File: config.mk
export PLATFORM = asap7
export DESIGN_NAME = wb_trace_buffer_flat
export DESIGN_NICKNAME = d
export VERILOG_FILES = /design/src/rtl/wb_trace_buffer_pkg.sv /design/src/rtl/wb_trace_if.sv /design/src/rtl/trace_fifo_mem.sv /design/src/rtl/wb_trace_buffer.sv /design/src/flat_wrapper.sv
export SDC_FILE = /design/constraint.sdc
export NUM_CORES = 1
export LEC_CHECK = 0
export BUFFER_PORTS_ARGS = -buffer_cell BUFx2_ASAP7_75t_R
export CAP_MARGIN = 40
export CORE_MARGIN = 2
export CORE_UTILIZATION = 67
export CORNER = TC
export CTS_CLUSTER_DIAMETER = 5
export DETAILED_ROUTE_END_ITERATION = 10
export PLACE_DENSITY = 0.87
export REMOVE_ABC_BUFFERS = 1
export SYNTH_ARGS = -nofsm -noshare
export SYNTH_HDL_FRONTEND = slang
export SYNTH_SLANG_ARGS = --single-unit
File: constraint.sdc
# times in ps, capacitances in fF
create_clock -name Clock -period 670 [get_ports Clock]
set_clock_uncertainty 20 [all_clocks]
set_input_delay 0 -clock Clock [delete_from_list [all_inputs] [get_ports Clock]]
set_output_delay 0 -clock Clock [all_outputs]
set_load 10 [all_outputs]
File: src/rtl/wb_trace_buffer_pkg.sv
// Shared CPU trace package: layout of one writeback trace entry.
// Trace consumers import this package to decode the 69-bit entry
// {PC, destination register, write data}, PC in the upper bits.
package wb_trace_buffer_pkg;

  localparam int TRACE_PC_W   = 32;
  localparam int TRACE_RD_W   = 5;
  localparam int TRACE_DATA_W = 32;

  localparam int TRACE_DATA_LSB = 0;
  localparam int TRACE_RD_LSB   = TRACE_DATA_LSB + TRACE_DATA_W;
  localparam int TRACE_PC_LSB   = TRACE_RD_LSB + TRACE_RD_W;
  localparam int TRACE_ENTRY_W  = TRACE_PC_LSB + TRACE_PC_W;

  typedef struct packed {
    logic [TRACE_PC_W-1:0]   pc;
    logic [TRACE_RD_W-1:0]   regDest;
    logic [TRACE_DATA_W-1:0] data;
  } trace_entry_t;

endpackage

File: src/rtl/wb_trace_if.sv
// Writeback trace bundle: capture-side inputs from the writeback stage,
// head-of-FIFO trace outputs with a valid/ready handshake, and status.
//   master : writeback stage + trace consumer (drives capture, Ready)
//   slave  : the trace buffer
interface wb_trace_if #(
  parameter int DEPTH  = 16,
  parameter int DROP_W = 16
);
  import wb_trace_buffer_pkg::*;

  localparam int CNT_W = $clog2(DEPTH) + 1;

  logic                    RegWrite_In;
  logic [TRACE_RD_W-1:0]   RegDest_In;
  logic [TRACE_DATA_W-1:0] WriteData_In;
  logic [TRACE_PC_W-1:0]   PC_In;
  logic                    Freeze;

  logic                    Trace_Valid;
  logic                    Trace_Ready;
  logic [TRACE_PC_W-1:0]   Trace_PC;
  logic [TRACE_RD_W-1:0]   Trace_RegDest;
  logic [TRACE_DATA_W-1:0] Trace_Data;

  logic [CNT_W-1:0]        Count;
  logic                    Overflow;
  logic [DROP_W-1:0]       DropCount;

  modport master (
    output RegWrite_In, RegDest_In, WriteData_In, PC_In, Freeze, Trace_Ready,
    input  Trace_Valid, Trace_PC, Trace_RegDest, Trace_Data,
    input  Count, Overflow, DropCount
  );

  modport slave (
    input  RegWrite_In, RegDest_In, WriteData_In, PC_In, Freeze, Trace_Ready,
    output Trace_Valid, Trace_PC, Trace_RegDest, Trace_Data,
    output Count, Overflow, DropCount
  );

endinterface

File: src/rtl/trace_fifo_mem.sv
// Trace entry storage: DEPTH x WIDTH array, one synchronous write port
// and one asynchronous (combinational) read port. No reset on contents.
//   Clock  : write clock, rising edge
//   wrEn   : write enable
//   wrAddr : write address
//   wrData : write entry
//   rdAddr : read address
//   rdData : entry at rdAddr, combinational
module trace_fifo_mem #(
  parameter int DEPTH = 16,
  parameter int WIDTH = 69
) (
  input  logic                     Clock,
  input  logic                     wrEn,
  input  logic [$clog2(DEPTH)-1:0] wrAddr,
  input  logic [WIDTH-1:0]         wrData,
  input  logic [$clog2(DEPTH)-1:0] rdAddr,
  output logic [WIDTH-1:0]         rdData
);

  logic [WIDTH-1:0] mem [DEPTH];

  always_ff @(posedge Clock) begin
    if (wrEn) mem[wrAddr] <= wrData;
  end

  assign rdData = mem[rdAddr];

endmodule

File: src/rtl/wb_trace_buffer.sv
// Writeback trace buffer: captures every architectural register write
// ({PC, rd, data}) into a FIFO and presents the oldest entry on a
// valid/ready port. Writes to $0 and writes while frozen are ignored.
// A capture into a full buffer with no simultaneous pop is dropped and
// recorded in the sticky Overflow flag and a saturating DropCount.
//   Clock : rising-edge clock
//   Reset : asynchronous active-low reset
//   tr    : capture inputs, trace head outputs, Count/Overflow/DropCount
module wb_trace_buffer
  import wb_trace_buffer_pkg::*;
#(
  parameter int DEPTH  = 16,
  parameter int DROP_W = 16
) (
  input  logic    Clock,
  input  logic    Reset,
  wb_trace_if.slave tr
);

  localparam int PTR_W = $clog2(DEPTH);
  localparam int CNT_W = PTR_W + 1;
  localparam logic [CNT_W-1:0] FULL_CNT = CNT_W'(DEPTH);

  logic [PTR_W-1:0]  wrPtr;
  logic [PTR_W-1:0]  rdPtr;
  logic [CNT_W-1:0]  count;
  logic              overflow;
  logic [DROP_W-1:0] dropCount;

  logic              capture;
  logic              full;
  logic              empty;
  logic              doPush;
  logic              doPop;
  logic              doDrop;
  trace_entry_t      wrEntry;
  trace_entry_t      headEntry;

  function automatic logic [DROP_W-1:0] satInc(input logic [DROP_W-1:0] v);
    return (&v) ? v : v + 1'b1;
  endfunction

  // Full/empty come from the occupancy counter, so the pointers can be
  // plain modulo-DEPTH indices without an extra wrap bit.
  always_comb begin
    capture = tr.RegWrite_In && (tr.RegDest_In != '0) && !tr.Freeze;
    full    = (count == FULL_CNT);
    empty   = (count == '0);
    doPop   = !empty && tr.Trace_Ready;
    // A pop on the same edge frees the slot the push needs.
    doPush  = capture && (!full || doPop);
    doDrop  = capture && full && !doPop;

    wrEntry.pc      = tr.PC_In;
    wrEntry.regDest = tr.RegDest_In;
    wrEntry.data    = tr.WriteData_In;
  end

  always_ff @(posedge Clock or negedge Reset) begin
    if (!Reset) begin
      wrPtr     <= '0;
      rdPtr     <= '0;
      count     <= '0;
      overflow  <= 1'b0;
      dropCount <= '0;
    end else begin
      if (doPush) wrPtr <= wrPtr + 1'b1;
      if (doPop)  rdPtr <= rdPtr + 1'b1;
      case ({doPush, doPop})
        2'b10:   count <= count + 1'b1;
        2'b01:   count <= count - 1'b1;
        default: count <= count;
      endcase
      if (doDrop) begin
        overflow  <= 1'b1;
        dropCount <= satInc(dropCount);
      end
    end
  end

  trace_fifo_mem #(
    .DEPTH (DEPTH),
    .WIDTH (TRACE_ENTRY_W)
  ) u_mem (
    .Clock  (Clock),
    .wrEn   (doPush),
    .wrAddr (wrPtr),
    .wrData (wrEntry),
    .rdAddr (rdPtr),
    .rdData (headEntry)
  );

  assign tr.Trace_Valid   = !empty;
  assign tr.Trace_PC      = headEntry.pc;
  assign tr.Trace_RegDest = headEntry.regDest;
  assign tr.Trace_Data    = headEntry.data;
  assign tr.Count         = count;
  assign tr.Overflow      = overflow;
  assign tr.DropCount     = dropCount;

endmodule

File: src/flat_wrapper.sv
// flat-port wrapper written by rule: the top's interface ports become plain ports
module wb_trace_buffer_flat import wb_trace_buffer_pkg::*;
#(
  parameter int DEPTH  = 16,
  parameter int DROP_W = 16
)
  (Clock, Reset, tr_RegWrite_In, tr_RegDest_In, tr_WriteData_In, tr_PC_In, tr_Freeze, tr_Trace_Ready, tr_Trace_Valid, tr_Trace_PC, tr_Trace_RegDest, tr_Trace_Data, tr_Count, tr_Overflow, tr_DropCount);
  wb_trace_if #(.DEPTH(DEPTH), .DROP_W(DROP_W)) tr_i ();
  input  logic Clock;
  input  logic Reset;
  input wire logic [$bits(tr_i.RegWrite_In)-1:0] tr_RegWrite_In;
  input wire logic [$bits(tr_i.RegDest_In)-1:0] tr_RegDest_In;
  input wire logic [$bits(tr_i.WriteData_In)-1:0] tr_WriteData_In;
  input wire logic [$bits(tr_i.PC_In)-1:0] tr_PC_In;
  input wire logic [$bits(tr_i.Freeze)-1:0] tr_Freeze;
  input wire logic [$bits(tr_i.Trace_Ready)-1:0] tr_Trace_Ready;
  output wire logic [$bits(tr_i.Trace_Valid)-1:0] tr_Trace_Valid;
  output wire logic [$bits(tr_i.Trace_PC)-1:0] tr_Trace_PC;
  output wire logic [$bits(tr_i.Trace_RegDest)-1:0] tr_Trace_RegDest;
  output wire logic [$bits(tr_i.Trace_Data)-1:0] tr_Trace_Data;
  output wire logic [$bits(tr_i.Count)-1:0] tr_Count;
  output wire logic [$bits(tr_i.Overflow)-1:0] tr_Overflow;
  output wire logic [$bits(tr_i.DropCount)-1:0] tr_DropCount;
  assign tr_i.RegWrite_In = tr_RegWrite_In;
  assign tr_i.RegDest_In = tr_RegDest_In;
  assign tr_i.WriteData_In = tr_WriteData_In;
  assign tr_i.PC_In = tr_PC_In;
  assign tr_i.Freeze = tr_Freeze;
  assign tr_i.Trace_Ready = tr_Trace_Ready;
  assign tr_Trace_Valid = tr_i.Trace_Valid;
  assign tr_Trace_PC = tr_i.Trace_PC;
  assign tr_Trace_RegDest = tr_i.Trace_RegDest;
  assign tr_Trace_Data = tr_i.Trace_Data;
  assign tr_Count = tr_i.Count;
  assign tr_Overflow = tr_i.Overflow;
  assign tr_DropCount = tr_i.DropCount;
  wb_trace_buffer #(.DEPTH(DEPTH), .DROP_W(DROP_W)) u_core (.Clock(Clock), .Reset(Reset), .tr(tr_i));
endmodule
Word level (Yosys, flattened, before mapping)
Memory sizes are Yosys's and may differ from the RTL's.
Index checks and enable logic that the tools add are counted.
{"block": "totals", "memories": 1, "out_inout_bits": 92, "wordCells": 34, "ram_bits": 1104, "reg_bits": 30}
{"block": "classes", "addsub": 5, "muxes": 3, "eq_ne": 3, "bitwise_logic": 1, "reduce_logical": 16}
{"name": "u_core.u_mem.mem", "words": 16, "word_bits": 69, "rd": 1, "rd_ports_with_merged_regs": 0, "write_ports": 1, "line_no": "trace_fifo_mem.sv:21", "rtl": "logic [WIDTH-1:0] mem [DEPTH];"}
{"cell": "adder 16 x 1 -> 16 bit (second input constant)", "count": 1}
{"cell": "AND reduction 16 bit", "count": 1}
{"cell": "one-hot mux 5 bit (2 select lines)", "count": 1}
{"cell": "adder 4 x 1 -> 4 bit (second input constant)", "count": 2}
{"cell": "logical AND 1 bit", "count": 6}
{"cell": "adder 5 x 1 -> 5 bit (second input constant)", "count": 1}
{"cell": "equality test 5 bit (second input constant)", "count": 1}
{"cell": "zero test 5 bit", "count": 1}
{"cell": "nonzero test 5 bit", "count": 1}
{"cell": "subtractor 5 x 1 -> 5 bit (second input constant)", "count": 1}
{"cell": "zero test 1 bit", "count": 4}
{"cell": "equality test 2 x 1 -> 1 bit (second input constant)", "count": 1}
{"cell": "equality test 2 bit (second input constant)", "count": 1}
{"cell": "two-way mux 1 bit", "count": 2}
{"cell": "AND reduction 2 bit", "count": 1}
{"cell": "nonzero test 2 bit", "count": 1}
{"cell": "logical OR 1 bit", "count": 1}
{"cell": "inverter 1 bit", "count": 1}

Logic depth before layout (Yosys ltp)
Gate-level depths: netlist of run 1.
{"block": "logic_depth", "ltp_word": 7, "depth_mapped": 12, "depth_no_buf": 11}

Modules after synthesis
A second synthesis of run 1 with hierarchy kept.
{"block": "hier_totals", "cells_unflattened": 5948, "area_unflattened_um2": 754.938}
{"module": "trace_fifo_mem", "n_inst": 1, "cells_each": 5796, "seq_area_each_um2": 321.926, "area_each_um2": 731.945}
{"module": "wb_trace_buffer", "n_inst": 1, "cells_each": 152, "seq_area_each_um2": 11.372, "area_each_um2": 22.993}

Least setup slack after synthesis of run 1
No wires, ideal clock.
{"block": "synth_path", "path_type": "flip-flop to flip-flop", "from": "reg u_core.count[3], in the netlist u_core.tr.Count[3]", "to": "reg u_core.count[3], in the netlist u_core.tr.Count[3]", "setup_time_ps": 18.9, "required_ps": 631.1, "setup_slack_ps": 249.7, "stages_incl_launch_ff": 12, "n_path_buf": 0, "t_arrival_ps": 381.4, "path_cell_list": "DFFASRHQNx1 -> AND4x1 -> AO21x1 -> AO21x1 -> INVx1 -> FAx1 -> INVx1 -> FAx1 -> INVx1 -> AND3x1 -> OA22x2 -> XNOR2x2"}
{"block": "synth_between", "elab_chain_cells": 7, "word_cells_on_any_way": 13, "classes_between": "add/sub (2); eq/ne (3); mux (1); reduce/logical (7)"}
{"element": "start, declared", "line_no": "wb_trace_buffer.sv:26", "rtl": "logic [CNT_W-1:0] count;"}
{"element": "start signal, assigned", "line_no": "wb_trace_buffer.sv:70", "rtl": "2'b10: count <= count + 1'b1;"}
{"element": "start signal, assigned", "line_no": "wb_trace_buffer.sv:71", "rtl": "2'b01: count <= count - 1'b1;"}
{"element": "start signal, assigned", "line_no": "wb_trace_buffer.sv:72", "rtl": "default: count <= count;"}
{"element": "zero test 5 bit", "line_no": "wb_trace_buffer.sv:48", "rtl": "empty = (count == '0);"}
{"element": "zero test 1 bit", "line_no": "wb_trace_buffer.sv:49", "rtl": "doPop = !empty && tr.Trace_Ready;"}
{"element": "logical AND 1 bit", "line_no": "wb_trace_buffer.sv:49"}
{"element": "logical OR 1 bit", "line_no": "wb_trace_buffer.sv:51", "rtl": "doPush = capture && (!full || doPop);"}
{"element": "logical AND 1 bit", "line_no": "wb_trace_buffer.sv:51"}
{"element": "equality test 2 x 1 -> 1 bit / equality test 2 bit (equally long branches)", "line_no": "wb_trace_buffer.sv:69", "rtl": "case ({doPush, doPop})"}
{"element": "one-hot mux 5 bit (2 select lines) / nonzero test 2 bit (equally long branches)"}
Parallel ways exist; a longest one is shown, timed or not.
A chain may end at the register's enable or synchronous reset.

Final worst setup path of run 1
{"block": "layout_path", "from": "reg u_core.rdPtr[1]", "to": "out tr_Trace_Data[19]"}
{"block": "layout_between", "elab_chain_cells": 1}
{"element": "start, declared", "line_no": "wb_trace_buffer.sv:25", "rtl": "logic [PTR_W-1:0] rdPtr;"}
{"element": "start signal, assigned", "line_no": "wb_trace_buffer.sv:68", "rtl": "if (doPop) rdPtr <= rdPtr + 1'b1;"}
{"element": "memory (16 x 69 bit)"}
{"element": "end, declared", "line_no": "flat_wrapper.sv:20", "rtl": "output wire logic [$bits(tr_i.Trace_Data)-1:0] tr_Trace_Data;"}
Every way passes these cells.

==> results of run 1 <==
[layout make-up]
type	count	share of cell area [%]
well taps	313	1.044
clock inverters	56	1.128
clock buffers	190	6.308
tie cells	30	0.1501
flip-flops and latches	1134	38.14
inverters	520	2.621
repair buffers	894	8.296
multi-input cells	3905	42.32
[metal layers]
layer,global-route usage (%),share of wire [%],vias to the layer above
M7,0,0,-
M6,0,0.0060,0
M5,2.470,2.2,2
M4,2.611,14,361
M3,28.57,50,3875
M2,31.87,34,29380
M1,-,-,21070
[logic make-up after synthesis]
kind of cell,share of synthesized area (%)
and+or+nand+nor,21.94
AOI/OAI and AO/OA,24.88
DFF,42.61
buffers and inverters,10.10
xor gates and xnor gates,0.4101
adders and majority gates,0.05219
other,0.005592
[synth_stat cells (all sizes together)]
| master | number |
|---|---|
| NAND2 | 777 |
| AO32 | 1 |
| DFFHQN | 1104 |
| AOI21 | 26 |
| NOR3 | 2 |
| OR3 | 162 |
| OA22 | 1 |
| AO21 | 1006 |
| TIEHI | 1 |
| OR5 | 1 |
| OR4 | 8 |
| XNOR2 | 20 |
| OA211 | 483 |
| AND5 | 6 |
| NOR2 | 820 |
| OAI21 | 328 |
| AOI22 | 1 |
| AND4 | 14 |
| AND2 | 54 |
| OR2 | 33 |
| INV | 520 |
| DFFASRHQN | 30 |
| BUF | 613 |
| OA21 | 84 |
| NAND3 | 1 |
| FA | 2 |
| AND3 | 75 |
[tightest hold or removal path, stage by stage]
cell and delay [ps]:
BUFx2 15, BUFx2 18, BUFx2 18, BUFx2 18
BUFx2 18, BUFx2 17, BUFx2 19, AO21x1 20
BUFx2 18
[repair_timing]
| item | in CTS | in global routing |
|---|---|---|
| setup buffers | 0 | 0 |
| endpoints found under the hold margin | 1164 | 0 |
| hold buffers | 642 | 0 |
[cells in the final DEF, fill, tap and decap left out, drive strengths merged]
cell type  Yosys  final
CKINVDC        0     17
INV          520    559
OA211        483    483
AND3          75     75
OA22           1      1
AND5           6      6
OR5            1      1
NAND2        777    777
AO32           1      1
TIEHI          1     30
DFFASRHQN     30     30
OAI21        328    328
XNOR2         20     20
OR3          162    162
DFFHQN      1104   1104
OR2           33     33
NAND3          1      1
AND4          14     14
AO21        1006   1006
OR4            8      8
FA             2      2
NOR3           2      2
OA21          84     84
BUF          613   1084
AOI21         26     26
NOR2         820    820
AND2          54     54
AOI22          1      1
[where the power goes]
part,switching (mW),internal [mW],total (mW),leakage (nW)
registers,0.830,3.90,4.73,257
clock network,0.996,1.80,2.79,95.1
logic,2.72,2.74,5.46,377
[registers in the layout, indices dropped and copies added, names as in the netlist]
name	cells
u_core.tr.Overflow	1
u_core.tr.Count	5
u_core.rdPtr	4
u_core.tr.DropCount	16
u_core.u_mem.mem	1104
u_core.wrPtr	4
[per-stage QoR]
| stage | setup WS, ps | instance area [sq um] | utilization [%] |
|---|---|---|---|
| finish | -9.789 | 874.0 | 76.00 |
| global route | 6.451 | 874.0 | 76.00 |
| CTS | 81.71 | 871.8 | 75.81 |
| detailed placement | 183.0 | 760.0 | 66.09 |
| global placement | 192.2 | 759.1 | 66.01 |
| floorplan | -4528 | 727.2 | - |
[how the worst max path moves through the flow]
stage,startpoint,endpoint
global placement,u_core.tr.Count[3]$_DFFE_PN0P_,u_core.u_mem.mem[3][7]$_DFFE_PP_
CTS,u_core.rdPtr[1]$_DFFE_PN0P_,tr_Trace_Data[2]
global route,u_core.rdPtr[1]$_DFFE_PN0P_,tr_Trace_Data[19]
finish,u_core.rdPtr[1]$_DFFE_PN0P_,tr_Trace_Data[19]
floorplan,u_core.rdPtr[0]$_DFFE_PN0P_,tr_Trace_PC[31]
detailed placement,u_core.tr.Count[3]$_DFFE_PN0P_,u_core.u_mem.mem[3][43]$_DFFE_PP_
==> results.md, run 1 <==
- Cell variety after synth: 32
- Avg Inst Size Synth: roughly 0.13 sq um
- Port-buffer cells: between 150 and 200
- Unrepaired setup endpoints after global routing: false
- Pin count of the biggest net entering global routing: roughly 190
- Ant diodes: 0
- Final hold violations: 0
- CP Max Fanout: roughly 190
- Leak Pwr: around 730 nW
- RR Endpoint: u_core.u_mem.mem[3][43]$_DFFE_PP_
- Critical path's top delay family: compound AO/OA/AOI/OAI gates
- DR vias: ~55000
- Die width: approximately 38 microns
- Tmin final: 679.8 ps
- Max incr delay on CP: 136 ps
- Worst hold path depth: 9
- M2 wire length: about 5.6 mm
- Initial DRC count: 1474
- Stages on the worst setup path: 6
- Period utilization: 101.5%
- Setup violators final: 9
- Yosys top cell area share: roughly two fifths
- Row count: around 130
- M3 wire len: 8.379 mm
- #FFs+latches synth: about 1100
- Hold_ws: between 10 and 15 ps
- Clock Pin Slew Worst Setup and Hold Paths: approximately 12 ps
- RePlAce Congestion: roughly 0.55
- Seq/Total Area, Yosys: approximately 43%
- Filler instances: between 4000 and 5000
- Dpl cells: around 6000
- Area grow syn2layout: 11.73%
- CTS Buf Count: approximately 130
- Top cells by area, synth: DFFHQNx1, AO21x1, NOR2x1
- Synth Instances: slightly above 6000
- Post-DR vias/cell: slightly below 8
- Path type of the worst min-delay path: input port to register
- Slew HR: -37.47%
- Synthesis Warnings: 1
- Starting density of the core: 68.02%
- Outcome: finished with violations
- Worst-margin pin slew: 439.9 ps
- Worst Setup Path Type: register to primary output
- HPWL after DPL: roughly 8.5 mm
- CP endpoint kind: primary output
- CTS Sinks: ~1100
- Ratio of cells with drive above 1 in the final layout: roughly 27%
- FF-to-FF path depth: 7
- Slew Limit Fails: between 100 and 150
- Drc violations: 0
- Largest area contributor in the netlist: DFFHQNx1
- Area of the multi-input gates: 369.9 sq um
- DRT Pass-1 Iters: 4
- Die Area: 1457 sq um
- Total power: about 13 mW
- Worst vdd ir: between 0.005 and 0.006 V
- WP buf/inv: 2
- DR WL/cell: around 2.4 microns
- PwrDens: roughly 15000 nW/um^2
- H-tree levels: 4
- WP data arrival: about 660 ps
- Io pins: about 170
- Reg area: approximately 330 sq um
- CTS tree: built
- Critical-path cell list: BUFx10 > OA211x2 > OR3x1 > AND3x1 > AO21x1 > BUFx2
- Hold path start: tr_WriteData_In[14]
- Fmax achieved: between 1000 and 1500 MHz
- Nets: about 6700
- Total Routing Usage GR: 13.52%
- Clock Tree Root: BUFx8
- Post-Layout Cell Count: between 7000 and 8000
- Vias in the first global route: approximately 50000
- Skew-Pair Late Insertion Delay: 118 ps
- Max Cap Violations: 0
- CTS resizes: 0
- Failing checks: slew limit, setup timing
- Post-layout worst setup margin: -9.789 ps
- WL M4: around 2.3 mm
- Max clock buf depth: 3
- Routed Wire Length: roughly 17 mm
- Hold endpoint: u_core.u_mem.mem[4][14]$_DFFE_PP_
- CP required: 650 ps
- GRT overflow: 0
- DIE HEIGHT: roughly 38 microns
- Setup tns final: -32.74 ps
- FF-to-FF Start: u_core.tr.Count[3]$_DFFE_PN0P_
- Critical-path top delay cell: OA211x2
- CP Launch Type: register
- Antenna Nets Post-Route: 0
- First-pass GRT wire length: around 26 mm
- Reg-to-reg setup timing slack: 149 ps
- Core area: about 1200 sq um
- Mapped Area: 782.2 sq um
No activity file was read; power rests on OpenSTA's default activity.
==> inputs of run 2 (changes only) <==
--- a/config.mk
+++ b/config.mk
@@ -5,14 +5,15 @@
 export SDC_FILE = /design/constraint.sdc
 export NUM_CORES = 1
 export LEC_CHECK = 0
+export ABC_AREA = 1
 export BUFFER_PORTS_ARGS = -buffer_cell BUFx2_ASAP7_75t_R
 export CAP_MARGIN = 40
 export CORE_MARGIN = 2
-export CORE_UTILIZATION = 67
+export CORE_UTILIZATION = 68
 export CORNER = TC
 export CTS_CLUSTER_DIAMETER = 5
 export DETAILED_ROUTE_END_ITERATION = 10
-export PLACE_DENSITY = 0.87
+export PLACE_DENSITY = 0.88
 export REMOVE_ABC_BUFFERS = 1
 export SYNTH_ARGS = -nofsm -noshare
 export SYNTH_HDL_FRONTEND = slang
==> run 2 against run 1 <==
Net effect:
- die area increased by 8.4%
- setup slack better by 29 ps
- largest cell class unchanged
- core utilization is 0.46 points higher
- non-clock buffer count rose by 41
- combinational power rose by 22%
- global-route usage increased by 1.4 points
- cell area grew 10%
- first-iteration DRC count rose by 6.4%
- synthesized cell count up 17%
- critical endpoint is now tr_Trace_Data[29]
- the run ends with slew limit unresolved
- sequential power down 7.6%
- flip-flop and latch count stayed put
- maximum frequency rose by 4.4%
==> results.md, run 2 <==
- Outcome: finished with violations
- Failing checks: slew limit
- HPWL after DPL: 9.939 mm (+17%)
- Worst-margin pin slew: 350.5 ps (-89.41 ps)
- Top-count cell post-synth: DFFHQNx1
- Path type of the worst min-delay path: input port to register
- DRT Pass-1 Iters: 4 (unchanged)
- GR Util M3: 32.48% (+3.9 points)
- Pin count of the biggest net entering global routing: 201 (+4.1%)
- Seq/Total Area, Yosys: 38.39% (-4.2 points)
- Prevailing post-synth register cell: DFFHQNx1
- Port-buffer cells: 165 (unchanged)
- Io pins: 166 (unchanged)
- Unrepaired setup endpoints after global routing: false
- H-tree levels: 4 (unchanged)
- Die Area: 1578 sq um (+8.4%)
- Reg-to-reg setup timing slack: 97 ps (-52 ps)
- Starting density of the core: 68.87% (+0.85 points)
- Setup Fix Bufs, Post-CTS: 0 (unchanged)
- FF-to-FF Start: u_core.tr.Count[3]$_DFFE_PN0P_
- Top cells by area, synth: DFFHQNx1, AOI21x1, AO21x1
- Max reg flops: 1104 (unchanged)
- Synthesis Warnings: 1 (unchanged)
- CP Launch Type: register
- Post-Layout Cell Count: 8030 (+14%)
- Clock Pin Slew Worst Setup and Hold Paths: 12 ps (about the same)
- Register with the most flip-flops: u_core.u_mem.mem
- Synth Instances: 7192 (+17%)
- Routed Wire Length: 20.05 mm (+20%)
- GRT overflow: 0 (unchanged)
- Max incr delay on CP: 92 ps (-44 ps)
- Fmax achieved: 1536 MHz (+4.4%)
- CTS Sinks: 1134 (unchanged)
- PwrDens: 14440 nW/um^2 (-2.8%)
- Core area: 1261 sq um (+9.6%)
- CP Max Fanout: 106 (-45%)
- Leak Pwr: 817.1 nW (+12%)
- Yosys top cell area share: 37.08% (-4.1 points)
- M4 track demand over resource: 3.166% (+0.55 points)
- Routing usage on M2: 33.62% (+1.8 points)
- Worst vdd ir: 0.01037 V (+75%)
- CP required: 650 ps (about the same)
- Vias in the first global route: 60080 (+19%)
- Most frequent cells in the layout: DFFHQNx1, AO21x1, BUFx2
- Dpl cells: 7108 (+16%)
- Ratio of cells with drive above 1 in the final layout: 22.03% (-5.0 points)
- Setup violators final: 0 (-9)
- Largest area contributor in the netlist: DFFHQNx1
- RR Endpoint: u_core.u_mem.mem[8][35]$_DFFE_PP_
- Post-DR vias/cell: 8.139 (+4.8%)
- Pre-CTS setup slack: 140.6 ps (-42.46 ps)
- Critical-path cell list: INVx8 > NOR2x2 > CKINVDCx8 > BUFx6f > OA211x2 > AO22x1 > AOI21x1 > BUFx2
- Mapped Area: 868.1 sq um (+11%)
- FF-to-FF path depth: 10 (+3)
- Tmin final: 651.1 ps (-28.67 ps)
- CTS tree: built
- Period utilization: 97.18% (-4.3 points)
- CP endpoint kind: primary output
- Skew-Pair Late Insertion Delay: 120 ps (+3 ps)
- Worst Setup Path Type: register to primary output
- Max Cap Violations: 0 (unchanged)
- CTS Buf Count: 140 (+4.5%)
- DR WL/cell: 2.497 microns (+5.6%)
- Cell variety after synth: 34 (+6.3%)
- First-pass GRT wire length: 31.25 mm (+20%)
- Area grow syn2layout: 11.03%
- #FFs+latches synth: 1134 (unchanged)
- Critical-path top delay cell: DFFASRHQNx1
- Drc violations: 0 (unchanged)
- Slew HR: -9.530% (+28 points)
- Total Routing Usage GR: 14.91% (+1.4 points)
- Clock Tree Root: BUFx8
- DR vias: 65360 (+19%)
- FFs w/ async S/R, synth: 2.646% (unchanged)
- RePlAce Congestion: 0.5527 (+0.67%)
- Worst Setup SP: u_core.rdPtr[0]$_DFFE_PN0P_
- Critical Path End: tr_Trace_Data[29]
- WP data arrival: 631 ps (-29 ps)
- Commonest cells post-synth: DFFHQNx1, AO21x1, AOI21x1, INVx1, NAND2x1
- Final hold violations: 0 (unchanged)
- Die width: 39.73 microns (+4.1%)
- Post-layout worst setup margin: 18.88 ps (+28.67 ps)
- Nets: 7668 (+15%)
- Ant diodes: 0 (unchanged)
- Initial DRC count: 1569 (+6.4%)
- Slew Limit Fails: 88 (-31%)
- DIE HEIGHT: 39.73 microns (+4.1%)
- Antenna Nets Post-Route: 0 (unchanged)
- GRT busiest layer: M2
- Avg Inst Size Synth: 0.1207 sq um (-4.7%)
- Most common cell after layout, fill and taps aside: DFFHQNx1
- Row count: 131 (+4.8%)
- Max clock buf depth: 3 (unchanged)
[run 2: changes by cell type in the layout (fill, tap and decap cells not counted), moves of 72 or more]
cell	change
AOI21x1	+707
AND3x1	+509
OA211x2	-423
OA21x2	+319
OAI21x1	-233
OR3x1	+225
NOR2x1	-224
INVx1	+193
AO21x1	-80
NAND2x1	-72
[run 2: area by class of cell]
cell class	count	area, sq um
multi-input cells	4630	444.8
well taps	328	9.564
inverters	721	32.28
clock buffers	196	57.14
flip-flops and latches	1134	333.3
fillers	5183	296.7
tie cells	30	1.312
repair buffers	935	77.77
clock inverters	56	7.742
[run 2: worst min-delay path by stage]
stage / cells after the start / endpoint / slack (ps) / from
4_1_cts: 9 / u_core.u_mem.mem[0][7]$_DFFE_PP_ / 0.2 / tr_WriteData_In[7]
6_report: 9 / u_core.u_mem.mem[1][28]$_DFFE_PP_ / 11 / tr_WriteData_In[28]
2_1_floorplan: 0 / u_core.rdPtr[0]$_DFFE_PN0P_ / -41 / Reset
5_1_grt: 9 / u_core.u_mem.mem[1][28]$_DFFE_PP_ / 2 / tr_WriteData_In[28]
3_3_place_gp: 1 / u_core.tr.DropCount[10]$_DFFE_PN0P_ / 9 / Reset
3_5_place_dp: 1 / u_core.tr.DropCount[10]$_DFFE_PN0P_ / 10 / Reset
[run 2: routing by layer]
metal | up-vias | wire, microns
M5 | 13 | 498
M7 | - | 9
M1 | 24470 | -
M6 | 6 | 5
M2 | 35110 | 6256
M3 | 5260 | 10400
M4 | 492 | 2880
[run 2: power by group]
group	switching [mW]	internal (mW)	leakage (nW)
clock	1.01	1.85	97.5
combinational	4.06	2.62	464
sequential	0.531	3.84	255
[run 2: stage by stage]
step	hold slack [ps]	TNS [ps]	util (%)	total power [mW]	cell area (sq um)
after global routing	2.381	0	76.46	14.28	963.9
after floorplan	-41.16	-1719520	-	9.577	810.9
after CTS	0.1618	0	76.35	13.78	962.4
after detailed placement	9.764	0	67.34	10.79	848.9
final	10.57	0	76.46	13.92	963.9
after global placement	9.167	0	67.09	10.63	845.7
[run 2: logic make-up (layout without fill, tap and decap cells)]
logic type | after synthesis | count (layout) | share of synthesized area [%]
AO/OA/AOI/OAI | 2308 | 2308 | 27.48
buffers and inverters | 1427 | 1908 | 10.38
adder cells (fa/ha/maj) | 2 | 2 | 0.04703
AND/OR/NAND/NOR | 2295 | 2295 | 23.24
other | 1 | 30 | 0.005038
flip-flops | 1134 | 1134 | 38.39
XOR/XNOR | 25 | 25 | 0.4619
[run 2: critical path: cells and delay by family, from the launching register on]
family	cells	cell delay [ps]
buffers and inverters	4	201
DFF	1	92
and+or+nand+nor	1	43
AOI/OAI and AO/OA	3	91
[run 2: what timing repair did]
action                                   CTS  global route
hold buffers                             667             0
hold endpoints to repair                1164             0
endpoints found under the setup margin     0             3
gates resized for setup                    0             2
==> inputs of run 3 (changes only) <==
--- a/config.mk
+++ b/config.mk
@@ -6,7 +6,7 @@
 export NUM_CORES = 1
 export LEC_CHECK = 0
 export ABC_AREA = 1
-export BUFFER_PORTS_ARGS = -buffer_cell BUFx2_ASAP7_75t_R
+export BUFFER_PORTS_ARGS = -buffer_cell BUFx4_ASAP7_75t_R
 export CAP_MARGIN = 40
 export CORE_MARGIN = 2
 export CORE_UTILIZATION = 68
==> run 3 against run 2 <==
Net effect:
- register-to-register slack improved by 6 ps
- total power up 1.6%
- sequential power barely moved
- non-clock buffer count is 40 lower
- count of clock-buffer cells in the layout is 12 higher
- critical path depth grew 1
- maximum frequency is 4.6% lower
- sequential share of layout area shrank 0.19 points
- clock power increased by 3%
- the flow finishes with violations (slew limit, setup timing)
- highest routed layer unchanged
==> results.md, run 3 (synthesized netlist as in run 2, its figures left out) <==
- Critical path's top delay family: buffers and inverters
- DIE HEIGHT: 39.73 microns (unchanged)
- Max incr delay on CP: 96 ps (+4 ps)
- Starting density of the core: 68.87% (unchanged)
- Clock Pin Slew Worst Setup and Hold Paths: 12 ps (about the same)
- Drc violations: 0 (unchanged)
- HPWL after DPL: 10.13 mm (+2.0%)
- CP endpoint kind: primary output
- Reg-to-reg setup timing slack: 103 ps (+6 ps)
- Fmax achieved: 1466 MHz (-4.6%)
- M2 wire length: 6.237 mm (-0.30%)
- Dpl cells: 7105 (-0.042%)
- Outcome: finished with violations
- Post-Layout Cell Count: 7997 (-0.41%)
- M3 wire len: 10.51 mm (+0.98%)
- Placed inst area: 851.8 sq um (+0.34%)
- Die Area: 1578 sq um (unchanged)
- DR vias: 65100 (-0.39%)
- Failing checks: slew limit, setup timing
- Max Cap Violations: 0 (unchanged)
- Slew HR: -46.01% (-36 points)
- Worst-margin pin slew: 467.2 ps (+116.7 ps)
- WP buf/inv: 3 (-1)
- Most repeated library cell on the critical path: AO21x1
- Comb pwr share: 48.1% (about the same)
- Skew-Pair Late Insertion Delay: 118 ps (-2 ps)
- Ratio of cells with drive above 1 in the final layout: 21.70% (-0.34 points)
- Die width: 39.73 microns (unchanged)
- Critical-path cell list: BUFx12f > BUFx16f > AO21x1 > AO21x1 > OA21x2 > AOI21x1 > OAI21x1 > NAND2x1 > BUFx4
- Critical-path top delay cell: DFFASRHQNx1
- Cell internal pwr: 8.530 mW (+2.6%)
- Seq pwr share: 31.0% (-0.4 points)
- Ant diodes: 0 (unchanged)
- Worst Setup Path Type: register to primary output
- H-tree levels: 4 (unchanged)
- WP data arrival: 662 ps (+31 ps)
- CP required: 650 ps (about the same)
- Row count: 131 (unchanged)
- Vias in the first global route: 60140 (+0.11%)
- First-pass GRT wire length: 31.39 mm (+0.44%)
- Max reg flops: 1104 (unchanged)
- RePlAce Congestion: 0.5520 (-0.13%)
- DR WL/cell: 2.526 microns (+1.1%)
- Leak Pwr: 827.3 nW (+1.3%)
- CTS tree: built
- PwrDens: 14590 nW/um^2 (+1.0%)
- Slew Limit Fails: 208 (+140%)
- Io pins: 166 (unchanged)
- Nets: 7629 (-0.51%)
- CP Max Fanout: 200 (+89%)
- DRT Pass-1 Iters: 4 (unchanged)
- Pin count of the biggest net entering global routing: 200 (-0.50%)
- Final hold violations: 0 (unchanged)
- Post-layout worst setup margin: -12.26 ps (-31.13 ps)
- Initial DRC count: 1532 (-2.4%)
- Pre-CTS setup slack: 156.2 ps (+15.59 ps)
- Routed Wire Length: 20.20 mm (+0.72%)
- Path type of the worst min-delay path: input port to register
- GRT overflow: 0 (unchanged)
- CP Launch Type: register
- Max clock buf depth: 3 (unchanged)
- Worst vdd ir: 0.01016 V (-2.0%)
- Area grow syn2layout: 11.63%
- Register with the most flip-flops: u_core.u_mem.mem
- CTS Buf Count: 141 (+0.71%)
- Post-DR vias/cell: 8.141 (about the same)
- Most common cell after layout, fill and taps aside: DFFHQNx1
- Clk pwr share: 21.0% (+0.4 points)
- NetSw: 5.605 mW (about the same)
- Sw Share: 39.65% (-0.59 points)
- Total Routing Usage GR: 15.01% (+0.10 points)
- WL M4: 2.890 mm (+0.35%)
- Period utilization: 101.8% (+4.6 points)
- Post-route cell area: 969.1 sq um (+0.54%)
- Core area: 1261 sq um (unchanged)
- CTS Sinks: 1134 (unchanged)
- Tmin final: 682.3 ps (+31.13 ps)
- Antenna Nets Post-Route: 0 (unchanged)
- Most frequent cells in the layout: DFFHQNx1, AO21x1, AOI21x1
- Setup violators final: 8 (+8)
- Clock Tree Root: BUFx8
- Port-buffer cells: 165 (unchanged)
[run 3: cell count changes in the layout (fill, tap and decap cells not counted), sizes merged]
cell and change:
INV -6, BUF -28, CKINVDC +1
[run 3: worst paths after layout]
check	from	endpoint	cells after the start
worst max-delay path	u_core.rdPtr[0]$_DFFE_PN0P_	tr_Trace_PC[1]	9
worst min-delay path	tr_RegDest_In[4]	u_core.u_mem.mem[0][36]$_DFFE_PP_	8
worst max register to register	u_core.tr.Count[3]$_DFFE_PN0P_	u_core.u_mem.mem[10][29]$_DFFE_PP_	9
worst min register to register	u_core.tr.Overflow$_DFFE_PN0P_	u_core.tr.Overflow$_DFFE_PN0P_	1
max in group asynchronous	Reset	u_core.rdPtr[1]$_DFFE_PN0P_	9
min in group asynchronous	Reset	u_core.tr.DropCount[15]$_DFFE_PN0P_	9
[run 3: routing by layer]
metal / part of all wire, % / vias to the layer above / track usage, %
M4: 14 / 550 / 2.956
M5: 2.8 / 2 / 3.133
M6: 0 / 2 / 0
M1: - / 24400 / -
M7: 0.0050 / - / 0.007020
M2: 31 / 34840 / 33.75
M3: 52 / 5310 / 32.77
[run 3: worst min-delay path, cell delays in order]
cell    delay [ps]
BUFx2           16
BUFx2           18
BUFx2           19
BUFx4           24
BUFx2           18
BUFx2           21
BUFx2           23
OA21x2          24
[run 3: power groups by stage]
stage,combinational [mW],clock (mW),sequential (mW)
finish,6.80,2.96,4.38
CTS,6.64,2.95,4.36
global route,7.04,3.03,4.43
floorplan,5.23,0,4.34
global placement,6.36,0,4.40
detailed placement,6.45,0,4.41
[run 3: area by class of cell]
| class | count | area, sq um |
|---|---|---|
| multi-input cells | 4630 | 444.8 |
| flip-flops and latches | 1134 | 333.3 |
| fillers | 5356 | 291.5 |
| repair buffers | 895 | 80.07 |
| clock buffers | 208 | 60.58 |
| inverters | 721 | 32.28 |
| well taps | 328 | 9.564 |
| clock inverters | 51 | 7.188 |
| tie cells | 30 | 1.312 |
[run 3: repair_timing]
action                                  in CTS  in global routing
endpoints found under the setup margin       0                 24
setup buffers                                0                  0
hold buffers                               623                  0
hold endpoints to repair                  1158                  0
resized for setup                            0                  9
[run 3: per-stage QoR]
stage | hold WS [ps] | power, mW | setup TNS [ps] | util (%)
final | 11.69 | 14.14 | -26.41 | 76.87
after global routing | 2.997 | 14.50 | -19.20 | 76.87
after CTS | 0.01728 | 13.95 | 0 | 76.55
after detailed placement | -2.186 | 10.87 | 0 | 67.57
after global placement | -2.753 | 10.75 | 0 | 67.48
after floorplan | -41.16 | 9.577 | -1719520 | -
